$ cat src/rtl/password_sender.sv
// Initiator side of the serial password-lock protocol: shifts a latched code out
// MSB first on enter/inbit strobes, waits for the verdict and retries on reject/timeout.
module password_sender #(
  parameter int CODE_LEN     = 3,
  parameter int GAP          = 1,
  parameter int RESP_TIMEOUT = 4,
  parameter int MAX_ATTEMPTS = 3
) (
  input  logic                                  clk,
  input  logic                                  rst,
  input  logic                                  start,
  input  logic [CODE_LEN-1:0]                   code,
  input  logic                                  unlock,
  input  logic                                  error,
  output logic                                  enter,
  output logic                                  inbit,
  output logic                                  busy,
  output logic                                  done,
  output logic                                  fail,
  output logic [$clog2(MAX_ATTEMPTS+1)-1:0]     attempt
);

  localparam int IW = (CODE_LEN > 1) ? $clog2(CODE_LEN) : 1;
  localparam int GW = (GAP > 1) ? $clog2(GAP) : 1;
  localparam int TW = $clog2(RESP_TIMEOUT);
  localparam int AW = $clog2(MAX_ATTEMPTS + 1);

  localparam logic [IW-1:0] IDX_TOP  = IW'(CODE_LEN - 1);
  localparam logic [GW-1:0] GAP_LAST = GW'(GAP - 1);
  localparam logic [TW-1:0] TMO_LAST = TW'(RESP_TIMEOUT - 1);
  localparam logic [AW-1:0] ATT_MAX  = AW'(MAX_ATTEMPTS);
  localparam logic [AW-1:0] ATT_ONE  = AW'(1);

  typedef enum logic [2:0] {
    S_IDLE  = 3'd0,
    S_SEND  = 3'd1,
    S_GAP   = 3'd2,
    S_RESP  = 3'd3,
    S_RETRY = 3'd4
  } state_t;

  state_t                state_q, state_d;
  logic [CODE_LEN-1:0]   code_q, code_d;
  logic [IW-1:0]         idx_q, idx_d;
  logic [GW-1:0]         gap_q, gap_d;
  logic [TW-1:0]         tmo_q, tmo_d;
  logic [AW-1:0]         att_q, att_d;
  logic                  enter_q, enter_d;
  logic                  inbit_q, inbit_d;
  logic                  busy_q, busy_d;
  logic                  done_q, done_d;
  logic                  fail_q, fail_d;
  logic                  att_fail_s;

  // Next-state, counters and registered-output next values.
  always_comb begin
    state_d    = state_q;
    code_d     = code_q;
    idx_d      = idx_q;
    gap_d      = gap_q;
    tmo_d      = tmo_q;
    att_d      = att_q;
    done_d     = 1'b0;
    fail_d     = 1'b0;
    att_fail_s = 1'b0;

    case (state_q)
      S_IDLE: begin
        if (start) begin
          code_d  = code;
          att_d   = ATT_ONE;
          idx_d   = IDX_TOP;
          state_d = S_SEND;
        end else begin
          state_d = S_IDLE;
        end
      end
      S_SEND: begin
        if (error) begin
          att_fail_s = 1'b1;
        end else if (idx_q != '0) begin
          gap_d   = '0;
          state_d = S_GAP;
        end else begin
          tmo_d   = '0;
          state_d = S_RESP;
        end
      end
      S_GAP: begin
        if (error) begin
          att_fail_s = 1'b1;
        end else if (gap_q == GAP_LAST) begin
          idx_d   = idx_q - IW'(1);
          state_d = S_SEND;
        end else begin
          gap_d = gap_q + GW'(1);
        end
      end
      S_RESP: begin
        // A reject outranks a simultaneous unlock.
        if (error) begin
          att_fail_s = 1'b1;
        end else if (unlock) begin
          done_d  = 1'b1;
          state_d = S_IDLE;
        end else if (tmo_q == TMO_LAST) begin
          att_fail_s = 1'b1;
        end else begin
          tmo_d = tmo_q + TW'(1);
        end
      end
      S_RETRY: begin
        att_d   = att_q + AW'(1);
        idx_d   = IDX_TOP;
        state_d = S_SEND;
      end
      default: begin
        state_d = S_IDLE;
      end
    endcase

    if (att_fail_s && (att_q == ATT_MAX)) begin
      fail_d  = 1'b1;
      state_d = S_IDLE;
    end else if (att_fail_s) begin
      state_d = S_RETRY;
    end else begin
      fail_d = 1'b0;
    end

    enter_d = (state_d == S_SEND);
    inbit_d = enter_d & code_d[idx_d];
    busy_d  = (state_d != S_IDLE);
  end

  // State, datapath and output registers with synchronous reset.
  always_ff @(posedge clk) begin
    if (rst) begin
      state_q <= S_IDLE;
      code_q  <= '0;
      idx_q   <= '0;
      gap_q   <= '0;
      tmo_q   <= '0;
      att_q   <= '0;
      enter_q <= 1'b0;
      inbit_q <= 1'b0;
      busy_q  <= 1'b0;
      done_q  <= 1'b0;
      fail_q  <= 1'b0;
    end else begin
      state_q <= state_d;
      code_q  <= code_d;
      idx_q   <= idx_d;
      gap_q   <= gap_d;
      tmo_q   <= tmo_d;
      att_q   <= att_d;
      enter_q <= enter_d;
      inbit_q <= inbit_d;
      busy_q  <= busy_d;
      done_q  <= done_d;
      fail_q  <= fail_d;
    end
  end

  assign enter   = enter_q;
  assign inbit   = inbit_q;
  assign busy    = busy_q;
  assign done    = done_q;
  assign fail    = fail_q;
  assign attempt = att_q;

endmodule

$ cat config.mk
export PLATFORM = ihp-sg13g2
export DESIGN_NAME = password_sender
export DESIGN_NICKNAME = d
export VERILOG_FILES = /design/src/rtl/password_sender.sv
export SDC_FILE = /design/constraint.sdc
export NUM_CORES = 1
export LEC_CHECK = 0
export ABC_AREA = 1
export BUFFER_PORTS_ARGS = -buffer_cell sg13g2_buf_2
export CAP_MARGIN = 20
export CORE_MARGIN = 25
export CORE_UTILIZATION = 24
export DETAILED_ROUTE_END_ITERATION = 7
export HOLD_SLACK_MARGIN = 0.02
export SLEW_MARGIN = 0
export SYNTH_ARGS = -nofsm -noshare
export SYNTH_HDL_FRONTEND = slang
export SYNTH_SLANG_ARGS = --single-unit
$ cat constraint.sdc
create_clock -name clk -period 1.06 [get_ports clk]
set_clock_uncertainty 0.15 [all_clocks]
set_input_delay 0.106 -clock clk [delete_from_list [all_inputs] [get_ports clk]]
set_output_delay 0.106 -clock clk [all_outputs]
set_load 0.01 [all_outputs]
**After elaboration in Yosys (flattened, before gate mapping)**

Index checks and enable logic that the tools add are counted.

- RAM bits: 0
- Memory bits (read-only): 0
- Logic and storage cells: 83
- Latch bits: 0
- Register bits: 18
- Memories kept: 0
- Input port bits: 8

- Reduce and logical (&&, ||, !) cells: 12
- Equality and inequality tests: 15
- Divide/modulo/power cells: 0
- Muxes and demuxes: 38
- Add/sub/neg operators: 4
- Order comparisons: 1
- Bitwise operators: 2
- $mul: 0
- Shifts and indexed selects: 0

Operators by type and width:

| operator | count |
|---|---|
| $mux W3 | 9 |
| $mux W2 | 9 |
| $ne A2 B2 Y1 const B | 8 |
| $pmux W3 S5 | 1 |
| $mux W1 | 13 |
| $pmux W2 S2 | 2 |
| $reduce_bool A2 Y1 | 4 |
| $eq A3 B1 Y1 const B | 2 |
| $eq A3 B2 Y1 const B | 2 |
| $pmux W2 S3 | 1 |
| $reduce_and A6 Y1 | 1 |
| $add A2 B1 Y2 const B | 2 |
| $eq A2 B2 Y1 const B | 2 |
| $pmux W1 S2 | 2 |
| $reduce_and A4 Y1 | 1 |
| $eq A3 B3 Y1 const B | 1 |
| $logic_not A3 Y1 | 1 |
| $lt A2 B3 Y1 const B | 1 |
| $reduce_bool A3 Y1 | 1 |
| $reduce_or A3 Y1 | 1 |
| $bmux W1 S2 | 1 |
| $reduce_and A2 Y1 | 1 |
| $reduce_or A2 Y1 | 1 |
| $sub A2 B1 Y2 const B | 1 |
| other kinds (4) | 4 |

**Longest topological paths before layout**

Gate-level depths: netlist of the first run.

- Word-level depth: 9
- Mapped depth: 9
- Depth with buffers taken out: 9

**Least setup slack after synthesis of the first run**

No wires, ideal clock.

- Path type: reg-to-reg
- Start: register state_q[1]
- End: register inbit_q (netlist: inbit)
- Slack: -7 ps
- Stages on the path, launching flop included: 6
- Data arrival time: 793 ps
- Clock period less this slack: 1067 ps
- Data required time: 786 ps
- Cell sequence: dfrbpq_1 nor2_2 nand3_1 mux2_1 nand3_1 a21oi_1

- Cells in the longest elaborated chain, start to end: 7
- Elaborated cells on any way between the ends: 22

RTL lines:

| what | RTL line | text |
|---|---|---|
| from (decl) | 42 | `state_t state_q, state_d;` |
| from (signal assigned) | 151 | `state_q <= state_d;` |
| $eq A3 B2 Y1, or another cell as far along | 67 | `case (state_q)` |
| $reduce_or A2 Y1 (no source line), or another cell as far along | -- |  |
| $pmux W1 S2 or $pmux W3 S5 (tied branches) | 67 |  |
| $mux W3 or $logic_and A1 B1 Y1 (tied branches) | 125, 122 |  |
| $mux W3 | 122 | `if (att_fail_s && (att_q == ATT_MAX)) begin` |
| $eq A3 B1 Y1 | 131 | `enter_d = (state_d == S_SEND);` |
| $and A1 B1 Y1 * | 132 | `inbit_d = enter_d & code_d[idx_d];` |
| to (signal assigned) | 158 | `inbit_q <= inbit_d;` |
| to (decl) | 49 | `logic inbit_q, inbit_d;` |

Mark *: on every way between the ends. The rest lies on a longest branch, timed or not. The select of a mux whose other input is x is not followed.
A chain may end at the register's enable or synchronous reset.

**Worst setup path in the final report of the first run**

- Start: register state_q[0]
- End: register state_q[2]

- Cells in the longest elaborated chain, start to end: 5
- Elaborated cells on any way between the ends: 11

RTL lines:

| what | RTL line |
|---|---|
| $eq A3 B2 Y1 or $eq A3 B1 Y1 (tied branches) | 67 |
| $reduce_or A2 Y1 (no source line) | -- |
| $pmux W1 S2 | 67 |
| $mux W3 or $logic_and A1 B1 Y1 (tied branches) | 125, 122 |
| $mux W3 * | 122 |

Mark *: on every way between the ends. The rest lies on a longest branch, timed or not.

==> reports/metrics.csv, run 1 <==
metric;value;unit
final setup vio count;8;
Die W;132;um
Seq/Total Area, Yosys;51.9;%
final WL;3160;um
CP endpoint kind;flip-flop;
syn_area_per_cell;14.6;um^2
post-synthesis mux area share;1.13;%
clock buffer depth;2;
Die Span Y;132;um
fin worst setup slack;-86.1;ps
CP cell instances;nor2_2 -> buf_1 -> nor3_1 -> o21ai_1 -> nor2b_1 -> buf_1;
path type of the worst min-delay path;in2reg;
Final period util;108;%
Pins Over Slew Limit;0;
Skew-Pair Late Insertion Delay;180;ps
worst-margin pin slew;220;ps
CP peak stage delay;230;ps
max_slew headroom;91.2;%
initial antenna violation count;0;
clk sinks;17;
Yosys cell types;19;
uppermost routed layer;Metal4;
fin area;2330;um^2
Hold Path Origin;rst;
largest family of logic cells by synthesized area;simple AND/OR/NAND/NOR gates;
Placer Congestion;0.480;
Gate Count Post-Synth;110;
vias;894;
Slowest-stage cell, CP;dfrbpq_2;
vias in the first global route;907;
arrival time worst endpoint;1070;ps
pwr/cell area;696;nW/um^2
pre-CTS setup slack;-132;ps
Leak Pwr;262;nW
Period minus WS final;1150;ps
Synth Cell Area;1610;um^2
fmax;872;MHz
worst vdd ir;0.0116;V
placeable core area;6440;um^2
post-synthesis xor/xnor area fraction;0;%
Setup TNS Final;-406;ps
wl on Metal2;1720;um
net load switching power;0.343;mW
Ys Warns;1;
reg2reg start;state_q[0];
switching share of total power;21.1;%
number of H-tree levels;2;
Starting Density;24.9;%
GRT Total Usage;2.57;%
via-per-instance ratio;4.78;
pins over their fanout limit;0;
CP top delay family;simple AND/OR/NAND/NOR gates;
WL Metal4;39;um
Root Buffer;buf_4;
post-DP HPWL;2460;um
DRC Markers;0;
internal power;1.28;mW
Synth area leaders;dfrbpq_1 52%, nand2_1 6.8%, nand3_1 6.2%;
failing checks;negative setup slack;
routed len/inst;16.9;um
combinational share of power;19.8;%
RSZ-0062 raised after global routing;true;
clock slew at reported path FFs;40;ps
status;finished, violations left;
simple-gate share of the synthesized area;32.9;%
Yosys reg bits;17;
top cell type by total area after synthesis;dfrbpq_1;
share of layout cells above drive strength 1;25.1;%
crit path kind;reg2reg;
Pre-antenna DRT Iters;4;
most frequent cells after synthesis;17 x dfrbpq_1, 17 x inv_1, 15 x nand2_1;
peak fanout along the critical path;4;
CP Data Required Time;980;ps
Site Rows;21;
ys flop type;dfrbpq_1;
placed insts;167;
Initial DRC Count;11;
TritonCTS clock tree;done;
CP startpoint;state_q[0];
hold slack final;59.0;ps
overall power;1.62;mW
Diodes inserted;0;
Clk pwr share;20.3;%
die area;17400;um^2
WL Metal3;1400;um
IO buf count;14;
# Taps;0;
# IOs;15;
Flop pwr share;59.9;%
first-pass GRT wire length;5000;um
Cell Count, Final, Fillers Out;187;
Area Growth Syn to Fin;45.3;%
DRT antenna net count;0;
most used cell, CP;buf_1;
CP Launch Type;flip-flop;
CTS buffer count;5;
area of placed instances;2060;um^2
Final #Nets;194;
pin count of the biggest net entering global routing;8;
GRT Residual Overflow;0;
crit path buf inv count;2;
Final Hold Fails;0;
max cap viols;0;
final core occ;36.2;%
share of the synthesized area in the top cell type;51.9;%
post-synthesis compound-gate area fraction;7.91;%
layout make-up:
| class | instances | area [um^2] |
|---|---|---|
| clock buffers | 5 | 72.6 |
| multi-input cells | 75 | 733 |
| repair buffers | 53 | 448 |
| inverters | 17 | 102 |
| fillers | 448 | 4110 |
| flip-flops and latches | 17 | 838 |
| tie cells | 17 | 123 |
| clock inverters | 3 | 16.3 |
registers in the layout, summed over array words and instances, names as in the netlist:
| register | cells |
|---|---|
| tmo_q | 2 |
| inbit | 1 |
| attempt | 2 |
| code_q | 3 |
| state_q | 3 |
| done | 1 |
| busy | 1 |
| enter | 1 |
| fail | 1 |
| idx_q | 2 |
routing by layer:
metal / track usage, % / vias up
Metal3: 4.42 / 11
Metal2: 6.05 / 372
Metal4: 0 / 0
Metal1: - / 511
Metal5: 0 / -
kinds of logic (layout without fill, tap and decap cells):
| group | count (synthesis) | in the layout |
|---|---|---|
| AOI/OAI and AO/OA | 14 | 14 |
| buffers and inverters | 17 | 78 |
| DFF | 17 | 17 |
| muxes | 1 | 1 |
| other | 1 | 17 |
| and+or+nand+nor | 60 | 60 |
worst min-delay path, cell delays in order:
cell     delay (ps)
buf_2            60
inv_1           110
nand2_2          70
inv_1            30
what timing repair did:
| item | 4_1_cts | 5_1_grt |
|---|---|---|
| setup endpoints to repair | 6 | 13 |
| setup buffers | 5 | 4 |
| hold endpoints to repair | 6 | 0 |
| hold buffers | 3 | 0 |
| pin swaps | 6 | 9 |
| resized for setup | 6 | 13 |
path summary, 6_finish.rpt:
| check | end | slack, ps | depth (start not counted) |
|---|---|---|---|
| max reg2reg | state_q[2] | -90 | 6 |
| min reg2reg | tmo_q[1] | 180 | 2 |
| max | state_q[2] | -90 | 6 |
| min | enter | 60 | 4 |
power groups by stage:
stage / Combinational [mW] / Clock [mW] / Sequential (mW)
after floorplan: 0.144 / 0 / 0.980
after global placement: 0.267 / 0 / 0.979
after detailed placement: 0.271 / 0 / 0.980
after CTS: 0.297 / 0.342 / 0.971
after global routing: 0.363 / 0.371 / 0.977
final: 0.321 / 0.329 / 0.974
layout by cell type, fill, tap and decap left out:
master         instances
nor4_1                 1
nor3_1                 1
nor2b_2                1
nor2_1                 6
dfrbpq_2               3
nand3_1               11
inv_1                 17
o21ai_1                7
dlygate4sd3_1          3
buf_2                 16
buf_4                  6
a21oi_2                1
nand2_1               10
nor3_2                 4
nand2_2                6
buf_1                 33
nor2b_1                4
mux2_1                 1
and2_1                 1
and3_1                 1
nand2b_1               4
dfrbpq_1              14
inv_4                  1
nor2_2                 7
a21oi_1                6
tiehi                 17
nand4_1                3
inv_2                  2
(Power assumes the default switching activity.)
==> run 2, diff against run 1 <==
SETUP_SLACK_MARGIN = 0.1   (was not set)
==> reports/metrics.csv, run 2 (synthesized netlist as in run 1, its figures left out) <==
metric;value;unit
share of layout cells above drive strength 1;26.9;%
Pre-antenna DRT Iters;4;
max cap viols;0;
# Taps;0;
routed len/inst;16.5;um
IO buf count;14;
fin worst setup slack;-59.6;ps
pins over their fanout limit;0;
post-DP HPWL;2260;um
failing checks;negative setup slack;
Root Buffer;buf_4;
Starting Density;24.9;%
Skew-Pair Late Insertion Delay;180;ps
Final Hold Fails;0;
CP endpoint kind;flip-flop;
Area Growth Syn to Fin;44.0;%
Final period util;106;%
peak fanout along the critical path;4;
vias in the first global route;845;
RSZ-0062 raised after global routing;true;
TritonCTS clock tree;done;
Largest regs;code_q x3, state_q x3;
CP Launch Type;flip-flop;
Diodes inserted;0;
via-per-instance ratio;4.83;
CP cell instances;nor2_2 -> buf_2 -> o21ai_1 -> inv_1 -> nor2_1 -> nand2b_1 -> buf_1 -> nand3_1 -> a21oi_1;
GRT Residual Overflow;0;
most frequent cells in the layout;24 x buf_1, 19 x buf_2, 18 x inv_1;
Leak Pwr;263;nW
CTS buffer count;5;
max_slew headroom;93.1;%
clock buffer depth;2;
worst-margin pin slew;174;ps
placed insts;156;
Die Span Y;132;um
vias;879;
Final #Nets;189;
initial antenna violation count;0;
status;finished, violations left;
fmax;893;MHz
Site Rows;21;
final setup vio count;6;
crit path kind;reg2reg;
clk sinks;17;
first-pass GRT wire length;4640;um
# IOs;15;
number of H-tree levels;2;
Cell Count, Final, Fillers Out;182;
Placer Congestion;0.476;
pwr/cell area;703;nW/um^2
path type of the worst min-delay path;in2reg;
CP peak stage delay;200;ps
CP Data Required Time;970;ps
Die W;132;um
commonest non-fill, non-tap cell in the layout;buf_1;
pin count of the biggest net entering global routing;8;
DRT antenna net count;0;
Initial DRC Count;16;
Period minus WS final;1120;ps
clock slew at reported path FFs;40;ps
overall power;1.62;mW
arrival time worst endpoint;1030;ps
Pins Over Slew Limit;0;
Slowest-stage cell, CP;dfrbpq_2;
DRC Markers;0;
final WL;3010;um
die area;17400;um^2
GRT Total Usage;2.41;%
worst vdd ir;0.00569;V
placeable core area;6440;um^2
==> run 2: changes by cell type in the layout (fill, tap and decap cells not counted), sizes merged <==
cell / previous run / this run
buf: 55 / 50
==> run 2: final timing paths <==
path                            startpoint         end  slack (ps)  cells past startpoint
worst min-delay path               code[2]   code_q[2]          40                      3
worst min register to register  attempt[0]  attempt[0]         180                      2
worst max-delay path            state_q[0]       inbit         -60                      9
worst max register to register  state_q[0]       inbit         -60                      9
==> run 2: timing repair <==
item / CTS / global route
pin swaps: 8 / 8
setup endpoints to repair: 13 / 16
endpoints found under the hold margin: 6 / 0
setup buffers: 9 / 6
gates cloned: 0 / 0
hold buffers: 3 / 0
resized for setup: 3 / 16
==> run 2: where the power goes <==
group,internal [mW],switching [mW]
sequential,0.947,0.0215
clock,0.181,0.150
combinational,0.161,0.164
==> run 2: cell type report <==
class	count	area [um^2]
Inverter	17	96.2
Clock inverter	3	16.3
Timing Repair Buffer	48	434
Fill cell	448	4130
Clock buffer	5	72.6
Tie cell	17	123
Multi-Input combinational cell	75	731
Sequential cell	17	838
==> run 2: critical path: cells and delay by family (launching register included) <==
kind,cells,cell delay (ps)
AO/OA/AOI/OAI,2,150
buffers and inverters,3,210
flip-flops,1,200
AND/OR/NAND/NOR,4,260
==> run 2: metrics by stage <==
step                      setup TNS (ps)  hold slack (ps)  cell area [um^2]  setup slack, ps  util [%]
final                               -157             43.3              2310            -59.6      35.9
after CTS                          -37.9             40.4              2200            -23.0      34.1
after global routing                -842             41.1              2310             -144      35.9
after global placement             -36.8              145              1980            -36.8      30.7
after floorplan                        0             11.9              1740             11.2         -
after detailed placement           -38.7              143              1980            -38.7      30.7
==> run 2: routing by layer <==
metal / track usage [%] / vias to the layer above / wire [um]
Metal1: - / 502 / -
Metal2: 5.81 / 369 / 1650
Metal4: 0 / 0 / 26
Metal5: 0 / - / 0
Metal3: 4.03 / 8 / 1330
==> run 3, diff against run 2 <==
PLACE_DENSITY = 0.39   (was not set)
==> reports/metrics.csv, run 3 (synthesized netlist as in run 1, its figures left out) <==
metric;value;unit
peak fanout along the critical path;4;
post-DP HPWL;2440;um
pwr/cell area;690;nW/um^2
CP Data Required Time;980;ps
switching share of total power;21.6;%
initial antenna violation count;0;
Hold Path Origin;rst;
area of placed instances;2080;um^2
CTS buffer count;5;
number of H-tree levels;2;
# Taps;0;
status;finished, violations left;
pin count of the biggest net entering global routing;8;
global routing usage on Metal4;0;%
hold slack final;23.8;ps
pre-CTS setup slack;-32.4;ps
Flop pwr share;58.4;%
placed insts;168;
number of instances on the worst hold path;4;
clock buffer depth;2;
max cap viols;0;
IO buf count;14;
die area;17400;um^2
Placer Congestion;0.482;
fin worst setup slack;-54.6;ps
Pre-antenna DRT Iters;4;
Pins Over Slew Limit;0;
commonest non-fill, non-tap cell in the layout;buf_1;
Final Hold Fails;0;
# IOs;15;
Setup TNS Final;-188;ps
Starting Density;24.9;%
Diodes inserted;0;
Die Span Y;132;um
routed len/inst;16.8;um
Metal3 Resource Use GR;4.56;%
Die W;132;um
vias in the first global route;940;
vias;886;
via-per-instance ratio;4.64;
overall power;1.66;mW
final setup vio count;7;
pins over their fanout limit;0;
Area Growth Syn to Fin;49.5;%
Initial DRC Count;47;
most frequent cells in the layout;30 x buf_1, 20 x buf_2, 17 x inv_1, 17 x tiehi, 14 x dfrbpq_1;
TritonCTS clock tree;done;
Root Buffer;buf_4;
GRT Residual Overflow;0;
max_slew headroom;93.4;%
DRC Markers;0;
Period minus WS final;1110;ps
arrival time worst endpoint;1030;ps
Largest regs;code_q x3, state_q x3;
placeable core area;6440;um^2
Final period util;105;%
path type of the worst min-delay path;in2reg;
worst r2r path cells;9;
crit path kind;reg2reg;
grt peak-use layer;Metal2;
CP startpoint;state_q[0];
Cell Count, Final, Fillers Out;191;
final core occ;37.3;%
Reg2Reg Setup Slack;-50;ps
fmax;897;MHz
share of layout cells above drive strength 1;26.7;%
worst vdd ir;0.00339;V
final WL;3210;um
Leak Pwr;258;nW
Final #Nets;198;
internal power;1.30;mW
GRT Total Usage;2.79;%
net load switching power;0.358;mW
first-pass GRT wire length;5350;um
worst-margin pin slew;165;ps
fin area;2400;um^2
clk sinks;17;
DRT antenna net count;0;
Clk pwr share;21.0;%
CP Launch Type;flip-flop;
Site Rows;21;
CP endpoint kind;flip-flop;
clock slew at reported path FFs;40;ps
failing checks;negative setup slack;
Metal2 GRT Util;6.86;%
combinational share of power;20.5;%
reg2reg start;state_q[0];
RSZ-0062 raised after global routing;true;
Skew-Pair Late Insertion Delay;190;ps
run 3: cell types whose count changed in the layout (fill, tap and decap cells not counted), sizes merged:
cell,delta
buf,+8
dlygate4sd3,+1
run 3: worst max-delay path, cell delays in order (launching register included):
cell and delay, ps:
dfrbpq_2 200, buf_8 80, nor2_2 70, nand3_1 120
buf_2 110, nand4_1 50, nor2_1 40, nor2b_1 80
nand2_2 70, nand2_1 40
run 3: final timing paths:
path | endpoint
worst max-delay path | busy
worst min-delay path | state_q[0]
worst max register to register | busy
worst min register to register | tmo_q[0]
run 3: area by class of cell:
cell class	count	area, um^2
multi-input combinational	75	726
clock buffer	5	72.6
fill	444	4040
inverter	17	98.0
sequential	17	838
tie	17	123
clock inverter	3	16.3
timing repair buffer	57	526
run 3: power groups by stage:
| stage | Sequential, mW | Clock [mW] | Combinational, mW |
|---|---|---|---|
| floorplan | 0.981 | 0 | 0.148 |
| global placement | 0.977 | 0 | 0.284 |
| detailed placement | 0.978 | 0 | 0.281 |
| CTS | 0.967 | 0.364 | 0.315 |
| global route | 0.973 | 0.397 | 0.387 |
| finish | 0.968 | 0.348 | 0.340 |
run 3: what timing repair did:
action,in CTS,in global routing
hold buffers,4,0
setup buffers,6,5
resized for setup,11,10
setup endpoints to repair,13,17
hold endpoints to repair,6,0
pin swaps,9,4
run 3: layer usage:
metal   part of all wire [%]  wire, um
Metal5                     0         0
Metal4                  0.56        18
Metal3                    44      1410
Metal2                    55      1780
